[config.mk]
export PLATFORM = asap7
export DESIGN_NAME = prog_lut_mux
export DESIGN_NICKNAME = d
export VERILOG_FILES = /design/src/rtl/prog_lut_pkg.sv /design/src/rtl/lut_mux_tree.sv /design/src/rtl/prog_lut_mux.sv
export SDC_FILE = /design/constraint.sdc
export NUM_CORES = 1
export LEC_CHECK = 0
export ABC_CLOCK_PERIOD_IN_PS = 210
export CAP_MARGIN = 15
export CORE_MARGIN = 2
export CORE_UTILIZATION = 57
export CORNER = BC
export CTS_CLUSTER_DIAMETER = 40
export DETAILED_ROUTE_END_ITERATION = 7
export DONT_BUFFER_PORTS = 1
export PLACE_DENSITY_LB_ADDON = 0.12
export RECOVER_POWER = 25
export SYNTH_ARGS = -nofsm -noshare
export SYNTH_HDL_FRONTEND = slang
export SYNTH_SLANG_ARGS = --single-unit
[constraint.sdc]
# times in ps, capacitances in fF
create_clock -name clk -period 210 [get_ports clk]
set_input_delay 42 -clock clk [delete_from_list [all_inputs] [get_ports clk]]
set_output_delay 42 -clock clk [all_outputs]
set_load 10 [all_outputs]
[src/rtl/prog_lut_pkg.sv]
// Shared definitions for the programmable look-up-table multiplexer.
// Holds the default number of function inputs, the truth-table depth
// derivation and the controller state encoding used by prog_lut_mux.
package prog_lut_pkg;

  localparam int N_IN_DEFAULT = 4;

  // Truth-table depth in bits for a function of n_in inputs (2**n_in).
  function automatic int tbl_w(input int n_in);
    return 1 << n_in;
  endfunction

  typedef enum logic [1:0] {
    IDLE  = 2'd0,
    LOAD  = 2'd1,
    SWEEP = 2'd2
  } lut_state_e;

endpackage

[src/rtl/lut_mux_tree.sv]
// Combinational 2**SEL_W : 1 multiplexer that picks one truth-table bit.
// Ports:
//   lut_bits - full truth table, entry 0 in bit 0
//   sel      - entry index
//   bit_out  - selected entry
module lut_mux_tree #(
  parameter int SEL_W = 4,
  localparam int DEPTH = 1 << SEL_W
) (
  input  logic [DEPTH-1:0] lut_bits,
  input  logic [SEL_W-1:0] sel,
  output logic             bit_out
);

  assign bit_out = lut_bits[sel];

endmodule

[src/rtl/prog_lut_mux.sv]
// Programmable N_IN-input boolean function built from a serially loaded
// truth table. A new table is shifted into a shadow register and only
// copied into the active table once complete, so evaluation never sees a
// half-written table. The active table can be evaluated for an external
// vector x, or swept exhaustively over all inputs.
// Ports:
//   clk, rst_n                     - clock, async active-low reset
//   cfg_start/cfg_valid/cfg_bit    - table load request and serial data
//   cfg_ready/cfg_done/loaded      - load handshake, commit pulse, table held
//   x/x_valid                      - single evaluation request
//   sweep_start/sweep_busy/done    - exhaustive sweep control and status
//   f/f_x/f_valid                  - registered result and its input vector
module prog_lut_mux
  import prog_lut_pkg::*;
#(
  parameter int N_IN = N_IN_DEFAULT,
  localparam int TBL_W = tbl_w(N_IN)
) (
  input  logic            clk,
  input  logic            rst_n,
  input  logic            cfg_start,
  input  logic            cfg_valid,
  input  logic            cfg_bit,
  output logic            cfg_ready,
  output logic            cfg_done,
  output logic            loaded,
  input  logic [N_IN-1:0] x,
  input  logic            x_valid,
  input  logic            sweep_start,
  output logic            sweep_busy,
  output logic            sweep_done,
  output logic            f,
  output logic [N_IN-1:0] f_x,
  output logic            f_valid
);

  localparam int CNT_W = N_IN + 1;
  localparam logic [N_IN-1:0]  BIT_LAST   = N_IN'(TBL_W - 1);
  localparam logic [CNT_W-1:0] SWEEP_LAST = CNT_W'(TBL_W - 1);

  lut_state_e       state_q, state_d;
  logic [N_IN-1:0]  bit_cnt_q;
  logic [CNT_W-1:0] sweep_cnt_q;
  logic [TBL_W-1:0] shadow_q, shadow_d;
  logic [TBL_W-1:0] table_q;
  logic             loaded_q;

  logic             accept;
  logic             last_bit;
  logic             start_load;
  logic             start_sweep;
  logic             eval_req;
  logic             sweep_issue;
  logic             sweep_last;
  logic [N_IN-1:0]  mux_sel;
  logic             mux_bit;

  assign cfg_ready  = (state_q == LOAD);
  assign sweep_busy = (state_q == SWEEP);
  assign loaded     = loaded_q;

  // Request decode. cfg_start has priority over sweep_start in IDLE, and
  // evaluation is only honoured in IDLE with a committed table. The shared
  // multiplexer select comes from the sweep counter during a sweep and from
  // x otherwise. shadow_d folds the incoming bit in, so the commit on the
  // last bit copies the complete table in one step.
  always_comb begin
    accept      = (state_q == LOAD) && cfg_valid;
    last_bit    = accept && (bit_cnt_q == BIT_LAST);
    start_load  = (state_q == IDLE) && cfg_start;
    start_sweep = (state_q == IDLE) && !cfg_start && sweep_start && loaded_q;
    eval_req    = (state_q == IDLE) && x_valid && loaded_q;
    sweep_issue = (state_q == SWEEP);
    sweep_last  = sweep_issue && (sweep_cnt_q == SWEEP_LAST);
    mux_sel     = sweep_issue ? sweep_cnt_q[N_IN-1:0] : x;
    shadow_d    = shadow_q;
    if (accept) begin
      shadow_d[bit_cnt_q] = cfg_bit;
    end
  end

  // Next-state logic. LOAD waits indefinitely for cfg_valid and leaves on
  // acceptance of the final bit; SWEEP leaves after issuing the last index.
  always_comb begin
    state_d = state_q;
    unique case (state_q)
      IDLE: begin
        if (start_load) begin
          state_d = LOAD;
        end else if (start_sweep) begin
          state_d = SWEEP;
        end
      end
      LOAD: begin
        if (last_bit) begin
          state_d = IDLE;
        end
      end
      SWEEP: begin
        if (sweep_last) begin
          state_d = IDLE;
        end
      end
      default: state_d = IDLE;
    endcase
  end

  // Controller state register.
  always_ff @(posedge clk or negedge rst_n) begin
    if (!rst_n) begin
      state_q <= IDLE;
    end else begin
      state_q <= state_d;
    end
  end

  // Counters, table storage and result registers. The sweep counter is one
  // bit wider than an index so the last-index compare never depends on
  // wrap-around. f and f_x hold their value whenever no result is produced.
  always_ff @(posedge clk or negedge rst_n) begin
    if (!rst_n) begin
      bit_cnt_q   <= '0;
      sweep_cnt_q <= '0;
      shadow_q    <= '0;
      table_q     <= '0;
      loaded_q    <= 1'b0;
      cfg_done    <= 1'b0;
      sweep_done  <= 1'b0;
      f           <= 1'b0;
      f_x         <= '0;
      f_valid     <= 1'b0;
    end else begin
      if (start_load) begin
        bit_cnt_q <= '0;
      end else if (accept) begin
        bit_cnt_q <= bit_cnt_q + 1'b1;
      end

      if (start_sweep) begin
        sweep_cnt_q <= '0;
      end else if (sweep_issue) begin
        sweep_cnt_q <= sweep_cnt_q + 1'b1;
      end

      shadow_q <= shadow_d;
      if (last_bit) begin
        table_q  <= shadow_d;
        loaded_q <= 1'b1;
      end

      cfg_done   <= last_bit;
      sweep_done <= sweep_last;
      f_valid    <= eval_req || sweep_issue;
      if (eval_req || sweep_issue) begin
        f   <= mux_bit;
        f_x <= mux_sel;
      end
    end
  end

  lut_mux_tree #(
    .SEL_W (N_IN)
  ) u_mux (
    .lut_bits (table_q),
    .sel      (mux_sel),
    .bit_out  (mux_bit)
  );

endmodule

Word-level counts from Yosys, hierarchy flattened
Index checks and enable logic that the tools add are counted.
Widths: inputs -> output; s select.
{"block": "totals", "ram_bits": 0, "mem_count": 0, "latch_bits": 0, "output_inout_bits": 11, "reg_bits": 52, "wordCells": 55, "rom_bits": 0}
{"block": "classes", "div_mod_pow": 0, "n_reduce_logical": 16, "mul": 0, "add_sub_neg": 2, "eq_ne": 7, "order_cmp": 3, "n_shift": 0, "bitwise": 0, "n_mux": 16}
{"op": "$bwmux 16", "count": 1}
{"op": "$mux 16", "count": 1}
{"op": "$mux 4", "count": 3}
{"op": "$logic_and 1x1->1", "count": 10}
{"op": "$lt 4x5->1 const B", "count": 2}
{"op": "$mux 5", "count": 2}
{"op": "$mux 2", "count": 4}
{"op": "$pmux 2 s3", "count": 1}
{"op": "$add 5x1->5 const B", "count": 1}
{"op": "$eq 5x4->1 const B", "count": 1}
{"op": "$add 4x1->4 const B", "count": 1}
{"op": "$bmux 1 s4", "count": 1}
{"op": "$demux 1 s4", "count": 1}
{"op": "$eq 4x4->1 const B", "count": 1}
{"op": "$ge 4x1->1 const B", "count": 1}
{"op": "$ne 2x1->1 const B", "count": 2}
{"op": "$reduce_bool 2->1", "count": 2}
{"op": "$ne 3x3->1 const B", "count": 1}
{"op": "$reduce_and 3->1", "count": 1}
{"op": "$eq 2x1->1 const B", "count": 1}
{"op": "$eq 2x2->1 const B", "count": 1}
{"op": "$logic_not 2->1", "count": 1}
{"op": "$mux 1", "count": 2}
{"op": "$logic_not 1->1", "count": 1}
{"op": "$logic_or 1x1->1", "count": 1}

Logic depth before layout (Yosys ltp)
Gate-level depths: netlist of the first run.
{"block": "logic_depth", "word_depth": 7, "depth_mapped": 9}

Hierarchy
From an unflattened synthesis of the first run, not the netlist that was laid out.
{"block": "unflattened", "hier_cells": 294, "hier_area_um2": 40.503}
{"mod": "prog_lut_mux", "n_inst": 1, "seq_area_each_um2": 19.333, "cells_each": 259, "area_per_inst_um2": 37.383}
{"mod": "lut_mux_tree", "n_inst": 1, "seq_area_each_um2": 0.000, "cells_each": 35, "area_per_inst_um2": 3.120}

Worst setup path before layout of the first run
Ideal clock, no wire load.
{"block": "synth_timing", "kind": "flip-flop to flip-flop", "start": "reg state_q[1]", "end": "reg table_q[14]", "synth_period_minus_slack_ps": 209.2, "stages_incl_launch_ff": 10, "path_slack_ps": 0.8, "arrival_time_ps": 194.5, "required_ps": 195.4, "setup_ps": 14.6, "path_buffers": 3, "path_cell_list": "DFFASRHQNx1 BUFx6f INVx4 OR3x2 OR3x2 OR2x2 BUFx12f BUFx12f NAND2x1 OA21x2"}
{"block": "synth_between", "elab_chain_cells": 3, "word_cells_on_any_way": 4, "classes_between": "eq/ne: 1; mux: 1; reduce/logical: 2"}
{"item": "start, declared", "line": "prog_lut_mux.sv:41", "text": "lut_state_e state_q, state_d;"}
{"item": "start signal, assigned", "line": "prog_lut_mux.sv:113", "text": "state_q <= state_d;"}
{"item": "$eq 2x1->1 (*)", "line": "prog_lut_mux.sv:68", "text": "accept = (state_q == LOAD) && cfg_valid;"}
{"item": "$logic_and 1x1->1 (*)", "line": "prog_lut_mux.sv:68"}
{"item": "$mux 16 or $logic_and 1x1->1 (tied branches)", "line": "prog_lut_mux.sv:77, prog_lut_mux.sv:69"}
{"item": "end signal, assigned", "line": "prog_lut_mux.sv:147", "text": "table_q <= shadow_d;"}
{"item": "end, declared", "line": "prog_lut_mux.sv:45", "text": "logic [TBL_W-1:0] table_q;"}
Mark *: on every way between the ends. The rest lies on a longest branch, timed or not.
A chain may end at the register's enable or synchronous reset.

Worst setup path in the final report of the first run
{"block": "layout_timing", "start": "reg state_q[0]", "end": "reg table_q[3]"}
Same word-level chain as after synthesis.

==> metrics.csv, run 1 <==
metric,value,unit
HP Class,input port to flop,
synthesized area,40.75,µm²
CP Cell Sequence,"BUFx3, OR3x2, OR3x2, OR2x2, BUFx6f, NAND2x1, OA21x2",
Final setup viols,0,
VDD IR-drop max,8.198,mV
Die Wd,12.46,µm
Crit path max-delay family,simple AND/OR/NAND/NOR gates,
Core ar.,67.80,µm²
"Slew Viols, Final",0,
"Distinct cells, synth",36,
1st-pass router iterations,4,
grt ovf,0,
post-layout worst setup margin,4.838,ps
crit start category,flop,
status,"complete, no violations",
Setup crit end kind,flop,
CP max stage delay,48,ps
area delta synth->final,12.59,%
clock skew,4.501,ps
P per Cell Area,29750,nW/µm²
routed len/inst,1.714,µm
Worst path slowest cell,DFFASRHQNx1,
Yosys Warn Count,1,
Sink Count,51,
share of layout cells above drive strength 1,29.80,%
CP Max Fanout,14,
WP data required,239,ps
root buf cell,BUFx2,
Synth Instances,283,
CTS buffer count,5,
Slew HR,48.11,%
Max Clk Rate,4874,MHz
period utilization,97.70,%
#FFs+latches synth,51,
CP arrival,234,ps
Via-to-Cell Ratio,6.325,
Crit. path cell count,7,
# H-tree levels,2,
leakage power,23.68,nW
hold depth,2,
Final Hold Viols,0,
die height,12.46,µm
# nets final,359,
CTS tree,done,
Final Power,1.365,mW
critical path type,flop to flop,
Die Footprint,155.1,µm²
final WL,701,µm
vias in the first global route,2382,
num rows,30,
DRT iter0 DRCs,68,
r2r setup slk,5,ps
cells on worst reg2reg path,7,
Crit path buffers/inverters,2,
Clock Latency Late Sink,43,ps
max-cap violations,0,
sequential element share of the synthesized area,47.44,%
hpwl dp,524.9,µm
Crit path top cell by count,OR3x2,
"Avg Cell Area, Syn",0.1440,µm²
ANT nets after route,0,
first-pass GRT wire length,1133,µm
Starting Density,60.11,%
RSZ-0062 raised after global routing,true,
pin count of the biggest net entering global routing,52,
IO Port Bufs,0,
Worst-path clk slew,35,ps
Total GRT Usage,5.646,%
Worst Tran Pin Value,166.1,ps
Placer Congestion,0.5607,
Vias,2587,
Boundary Pins,22,
pre-CTS setup slack,8.547,ps
Tmin final,205.2,ps
Ant. Diodes,0,
clock buffer depth,2,
DRC Markers,0,
[through the flow]
stage	TNS [ps]	utilization (%)	std cells	area, µm²	hold slack (ps)
global route	-2.506	67.68	409	45.88	4.648
floorplan	0	-	333	42.94	25.10
finish	0	67.68	409	45.88	6.750
CTS	0	67.08	406	45.48	1.139
detailed placement	0	65.40	394	44.34	26.38
global placement	0	65.40	394	44.34	26.45
[cells in the final DEF (no fill, tap or decap), types with 10 or more instances in the layout]
cell	netlist	routed
NAND2x1	19	17
OR3x1	18	18
AND3x1	14	14
NOR2x1	12	12
OA21x2	17	17
TIEHIx1	1	51
INVx1	35	34
BUFx2	6	10
AND2x2	25	25
DFFASRHQNx1	51	51
OAI21x1	12	12
AO21x1	16	16
BUFx3	2	12
[final timing paths]
kind,startpoint,end
max reg2reg,state_q[0],table_q[3]
max in group asynchronous,rst_n,bit_cnt_q[3]
min reg2reg,loaded,loaded
min in group asynchronous,rst_n,f_x[3]
min,cfg_start,state_q[0]
max,state_q[0],table_q[3]
[cells in the mapped netlist]
cell type / count / area share (%)
AOI21x1: 5 / 1.4
BUFx6f: 3 / 1.1
AND4x2: 1 / 0.29
OR4x1: 3 / 0.75
OR3x2: 2 / 0.50
AOI22x1: 1 / 0.36
OR2x2: 6 / 1.3
TIEHIx1: 1 / 0.11
AND5x1: 1 / 0.29
INVx4: 1 / 0.21
OA21x2: 17 / 4.3
NOR2x2: 1 / 0.36
OR3x1: 18 / 3.9
INVx2: 1 / 0.14
OA211x2: 2 / 0.57
AO221x1: 2 / 0.72
INVx1: 35 / 3.8
BUFx12f: 3 / 1.9
NOR3x1: 1 / 0.39
AO21x1: 16 / 3.4
AND4x1: 2 / 0.50
INVx8: 1 / 0.36
AO31x2: 1 / 0.57
NOR2x1: 12 / 2.6
XNOR2x2: 3 / 1.2
OR5x1: 4 / 1.1
NAND2x1: 19 / 4.1
AND3x2: 1 / 0.25
AOI211x1: 2 / 0.86
AND3x1: 14 / 3.0
AND2x2: 25 / 5.4
AO21x2: 8 / 2.0
BUFx2: 6 / 1.1
BUFx3: 2 / 0.43
DFFASRHQNx1: 51 / 47
OAI21x1: 12 / 3.4
[metal layers]
layer | global-route usage, % | wire [µm]
M3 | 11.47 | 351
M5 | 1.341 | 16
M7 | 0 | 0
M6 | 0 | 0
M4 | 1.622 | 62
M2 | 12.97 | 270
[report_power, final]
part           leakage [nW]  switching [mW]  internal (mW)  total, mW
clock network         0.516           0.122         0.0621      0.185
registers              6.00          0.0503          0.439      0.489
logic                  17.2           0.407          0.284      0.691
[sequential cells by signal, indices dropped and copies added (netlist names)]
signal,count
table_q,16
shadow_q,15
sweep_cnt_q,5
bit_cnt_q,4
f_x,4
state_q,2
cfg_done,1
f,1
f_valid,1
loaded,1
sweep_done,1
[final cells by class]
cell class	count	area (µm²)
well taps	60	1.750
tie cells	51	2.231
multi-input cells	179	17.85
clock inverters	2	0.1895
clock buffers	6	0.5395
fillers	391	21.91
repair buffers	22	2.143
inverters	38	1.852
flip-flops and latches	51	19.33
[logic make-up after synthesis]
logic type | Yosys count | share of synthesized area [%]
other | 1 | 0.1073
AO/OA/AOI/OAI | 66 | 17.64
flip-flops | 51 | 47.44
XOR/XNOR | 3 | 1.181
AND/OR/NAND/NOR | 110 | 24.65
buffers and inverters | 52 | 8.980
[what timing repair did]
action / in CTS / in global routing
setup buffers: 1 / 1
setup endpoints to repair: 1 / 4
hold buffers: 3 / 2
pin swaps: 0 / 1
gates resized for setup: 3 / 6
endpoints found under the hold margin: 53 / 2
Power figures use the tool's default switching activity.
==> inputs of run 2 (changes only) <==
--- a/config.mk
+++ b/config.mk
@@ -7,8 +7,10 @@
 export LEC_CHECK = 0
 export ABC_CLOCK_PERIOD_IN_PS = 210
 export CAP_MARGIN = 15
+export CELL_PAD_IN_SITES_DETAIL_PLACEMENT = 1
+export CELL_PAD_IN_SITES_GLOBAL_PLACEMENT = 1
 export CORE_MARGIN = 2
-export CORE_UTILIZATION = 57
+export CORE_UTILIZATION = 46
 export CORNER = BC
 export CTS_CLUSTER_DIAMETER = 40
 export DETAILED_ROUTE_END_ITERATION = 7
==> run 2 against run 1 <==
Count of clock-buffer cells in the layout up 1. Global-route usage down 0.33 points. Clock power up 8%. Final cell count up 3.2%. Non-clock buffer count up 5. Design area up 2.2%. Via count up 1.1%. Worst hold slack worse by 3.9 ps. Critical path depth unchanged. Largest power group unchanged.
==> metrics.csv, run 2 (synthesis gave the netlist of run 1 again) <==
metric,value,unit
Worst path slowest cell,DFFASRHQNx1,
Final Power,1.395,mW
die height,13.41,µm
Setup crit end kind,flop,
biggest regs,"table_q (16), shadow_q (15), sweep_cnt_q (5)",
IO Port Bufs,0,
ANT nets after route,0,
Via-to-Cell Ratio,6.199,
first-pass GRT wire length,1248,µm
power share of the sequential group,35.0,%
most frequent cells in the layout,"DFFASRHQNx1, TIEHIx1, INVx1",
max-cap violations,0,
WHS,2.849,ps
status,"complete, no violations",
Ant. Diodes,0,
# nets final,365,
Placer Congestion,0.5393,
WP data required,240,ps
final core occ,54.68,%
pin count of the biggest net entering global routing,52,
Starting Density,47.52,%
routed len/inst,1.820,µm
M2 Use GR,11.90,%
clock buffer depth,2,
root buf cell,BUFx2,
M3 usage,10.70,%
Final setup viols,0,
hpwl dp,589.6,µm
combinational share of power,50.8,%
vias in the first global route,2463,
post-layout worst setup margin,3.486,ps
"Cell Count, Final, Fillers Out",422,
crit start category,flop,
pre-CTS setup slack,7.111,ps
Sink Count,51,
CTS buffer count,5,
DRC Markers,0,
P per Cell Area,29760,nW/µm²
share of layout cells above drive strength 1,31.07,%
Worst Tran Pin Value,179.0,ps
clock skew,3.876,ps
1st-pass router iterations,4,
Boundary Pins,22,
fillcell total,604,
Clock Latency Late Sink,42,ps
placed insts,403,
Die Footprint,179.9,µm²
grt peak-use layer,M2,
period utilization,98.34,%
HP Class,input port to flop,
CP max stage delay,48,ps
Post-DP Area,44.60,µm²
CP arrival,236,ps
design area,46.89,µm²
Max Clk Rate,4842,MHz
internal power,0.8200,mW
largest reg by FF count,table_q,
Worst-path clk slew,32,ps
Crit path top cell by count,OR3x2,
Total GRT Usage,5.313,%
CP Max Fanout,15,
Slew HR,44.06,%
VDD IR-drop max,5.718,mV
# H-tree levels,2,
Final Hold Viols,0,
leakage power,24.95,nW
Vias,2616,
final WL,768,µm
CP Cell Sequence,"BUFx3, OR3x2, OR3x2, OR2x2, BUFx6f, NAND2x1, OA21x2",
grt ovf,0,
num rows,34,
CTS tree,done,
Core ar.,85.76,µm²
M4 usage,1.831,%
Tmin final,206.5,ps
Die Wd,13.41,µm
Sum Neg Setup Slack,0,ps
DRT iter0 DRCs,43,
"Slew Viols, Final",0,
net load switching power,0.5755,mW
max reg flops,16,
area delta synth->final,15.06,%
sw frac,41.24,%
clock power share,14.3,%
critical path type,flop to flop,
## run 2: critical path: cells and delay by family (launching register included)
kind                   cells  cell delay (ps)
flip-flops                 1               48
buffers and inverters      2               36
AO/OA/AOI/OAI              1               17
AND/OR/NAND/NOR            4               89
## run 2: path summary, 6_finish.rpt
kind,slack [ps],end,depth (start not counted),from
setup / recovery,3,table_q[3],7,state_q[0]
hold / removal,3,shadow_q[0],1,cfg_bit
setup reg to reg,3,table_q[3],7,state_q[0]
hold reg to reg,40,loaded,1,loaded
max in group asynchronous,143,table_q[7],1,rst_n
min in group asynchronous,20,f_valid,1,rst_n
## run 2: per-layer routing
| metal | vias to the layer above | share of wire (%) | wire, µm |
|---|---|---|---|
| M1 | 1026 | - | - |
| M4 | 15 | 7.0 | 54 |
| M6 | 0 | 0 | 0 |
| M2 | 1479 | 41 | 313 |
| M5 | 0 | 2.1 | 16 |
| M3 | 96 | 50 | 383 |
| M7 | - | 0 | 0 |
## run 2: cell type report
class / count / area, µm² / area share [%]
Sequential cell: 51 / 19.33 / 41.23
Multi-Input combinational cell: 180 / 18.12 / 38.65
Timing Repair Buffer: 27 / 2.610 / 5.566
Tie cell: 51 / 2.231 / 4.757
Tap cell: 68 / 1.983 / 4.229
Inverter: 38 / 1.837 / 3.918
Clock buffer: 7 / 0.7727 / 1.648
## run 2: timing repair
item                       4_1_cts  5_1_grt
resized for setup                9        4
hold buffers                     2        1
hold endpoints to repair        52        2
setup buffers                    2        7
setup endpoints to repair        1        3
pin swaps                        1        5
gates cloned                     1        0
## run 2: power by group through the flow
stage                     combinational, mW  sequential [mW]  clock [mW]
final                                 0.708            0.488       0.199
after global routing                  0.743            0.492       0.211
after CTS                             0.694            0.490       0.201
after detailed placement              0.664            0.500           0
after global placement                0.660            0.499           0
after floorplan                       0.586            0.497           0
==> inputs of run 3 (changes only) <==
--- a/config.mk
+++ b/config.mk
@@ -9,12 +9,15 @@
 export CAP_MARGIN = 15
 export CELL_PAD_IN_SITES_DETAIL_PLACEMENT = 1
 export CELL_PAD_IN_SITES_GLOBAL_PLACEMENT = 1
+export CORE_ASPECT_RATIO = 1.2
 export CORE_MARGIN = 2
 export CORE_UTILIZATION = 46
 export CORNER = BC
 export CTS_CLUSTER_DIAMETER = 40
 export DETAILED_ROUTE_END_ITERATION = 7
 export DONT_BUFFER_PORTS = 1
+export GPL_ROUTABILITY_DRIVEN = 1
+export GPL_TIMING_DRIVEN = 0
 export PLACE_DENSITY_LB_ADDON = 0.12
 export RECOVER_POWER = 25
 export SYNTH_ARGS = -nofsm -noshare
==> run 3 against run 2 <==
Fmax is 1.3% lower. Highest routed layer unchanged. Critical path type unchanged. Sequential power grew 1%. Clock skew increased by 0.67 ps. Routed wire length grew 2.0%. First-iteration DRC count fell by 53%. Via count grew 1.2%.
==> metrics.csv, run 3 (synthesis gave the netlist of run 1 again) <==
metric,value,unit
# nets final,368,
num rows,37,
Final Hold Viols,0,
IO Port Bufs,0,
Crit path max-delay family,simple AND/OR/NAND/NOR gates,
Setup crit end kind,flop,
# H-tree levels,2,
post-layout worst setup margin,0.7618,ps
ANT nets after route,0,
CTS tree,done,
Tmin final,209.2,ps
biggest regs,"table_q (16), shadow_q (15), sweep_cnt_q (5)",
period utilization,99.64,%
crit start category,flop,
WP data required,253,ps
CP Max Fanout,8,
pre-CTS setup slack,-8.829,ps
placed insts,407,
P per Cell Area,29470,nW/µm²
CP max stage delay,47,ps
status,"complete, no violations",
Ant. Diodes,0,
DRT iter0 DRCs,20,
"Cell Count, Final, Fillers Out",432,
Max Clk Rate,4779,MHz
Core ar.,85.23,µm²
Die Footprint,180.2,µm²
CTS buffer count,5,
clock skew,4.547,ps
Sink Count,51,
Crit. path cell count,9,
Placer Congestion,0.5207,
Boundary Pins,22,
clock buffer depth,2,
area delta synth->final,18.00,%
hpwl dp,570.4,µm
Total GRT Usage,5.225,%
Starting Density,47.81,%
max-cap violations,0,
Vias,2648,
hold depth,2,
critical path type,flop to flop,
CP Cell Sequence,"BUFx6f, INVx5, OR3x2, BUFx4f, OR3x1, BUFx6f, OR3x1, AND2x2, AO21x2",
RSZ-0062 raised after global routing,true,
WHS,6.625,ps
vias in the first global route,2558,
most frequent cells in the layout,"DFFASRHQNx1, TIEHIx1, INVx1",
DRC Markers,0,
first-pass GRT wire length,1255,µm
Die Wd,12.59,µm
routed len/inst,1.813,µm
Via-to-Cell Ratio,6.130,
1st-pass router iterations,2,
die height,14.31,µm
share of layout cells above drive strength 1,31.84,%
Worst-path clk slew,34,ps
HP Class,input port to flop,
Slew HR,46.66,%
cells on worst reg2reg path,9,
pin count of the biggest net entering global routing,52,
Crit path buffers/inverters,4,
leakage power,26.78,nW
"Slew Viols, Final",0,
grt ovf,0,
Worst path slowest cell,DFFASRHQNx1,
Final setup viols,0,
final WL,783,µm
largest reg by FF count,table_q,
Clock Latency Late Sink,43,ps
Sum Neg Setup Slack,0,ps
root buf cell,BUFx2,
Worst Tran Pin Value,170.7,ps
VDD IR-drop max,5.933,mV
max reg flops,16,
CP arrival,252,ps
run 3: cell type report:
cell class | count | area, µm²
Inverter | 38 | 1.866
Clock inverter | 1 | 0.08748
Multi-Input combinational cell | 179 | 18.06
Buffer | 12 | 1.735
Timing Repair Buffer | 19 | 1.895
Fill cell | 608 | 37.15
Sequential cell | 51 | 19.33
Tie cell | 51 | 2.231
Clock buffer | 7 | 0.7144
Tap cell | 74 | 2.158
run 3: worst paths after layout:
path,startpoint,endpoint,slack [ps]
max in group asynchronous,rst_n,sweep_cnt_q[1],146
hold / removal,cfg_start,state_q[0],7
min in group asynchronous,rst_n,f_x[3],26
hold reg to reg,loaded,loaded,41
setup / recovery,state_q[1],table_q[11],0.8
setup reg to reg,state_q[1],table_q[11],0.8
run 3: per-layer routing:
layer	wire, µm	up-vias	global-route usage [%]	part of all wire (%)
M1	-	1031	-	-
M2	311	1521	11.07	40
M3	404	78	11.10	52
M4	49	18	1.776	6.3
M5	17	0	1.366	2.2
M6	0	0	0	0
M7	0	-	0	0
run 3: metrics by stage:
step | total power [mW] | utilization [%] | cell area [µm²]
final | 1.417 | 56.41 | 48.08
after global routing | 1.464 | 56.41 | 48.08
after CTS | 1.389 | 55.11 | 46.98
after detailed placement | 1.143 | 52.91 | 45.10
after global placement | 1.136 | 52.91 | 45.10
after floorplan | 1.083 | - | 42.94
run 3: repair_timing:
item / 4_1_cts / 5_1_grt
cloned: 1 / 1
hold endpoints to repair: 51 / 0
hold buffers: 1 / 0
resized for setup: 9 / 10
endpoints found under the setup margin: 15 / 12
pin swaps: 3 / 11
setup buffers: 7 / 9
run 3: worst register-to-register path, stage delays in order, from the launching register on:
cell and delay [ps]:
DFFASRHQNx1 47, BUFx6f 17, INVx5 8, OR3x2 25, BUFx4f 17, OR3x1 23
BUFx6f 17, OR3x1 21, AND2x2 17, AO21x2 18
run 3: power by group:
group | total (mW) | internal [mW] | switching [mW]
clock | 0.198 | 0.0789 | 0.119
sequential | 0.494 | 0.439 | 0.0554
combinational | 0.724 | 0.308 | 0.416
total | 1.42 | 0.826 | 0.591
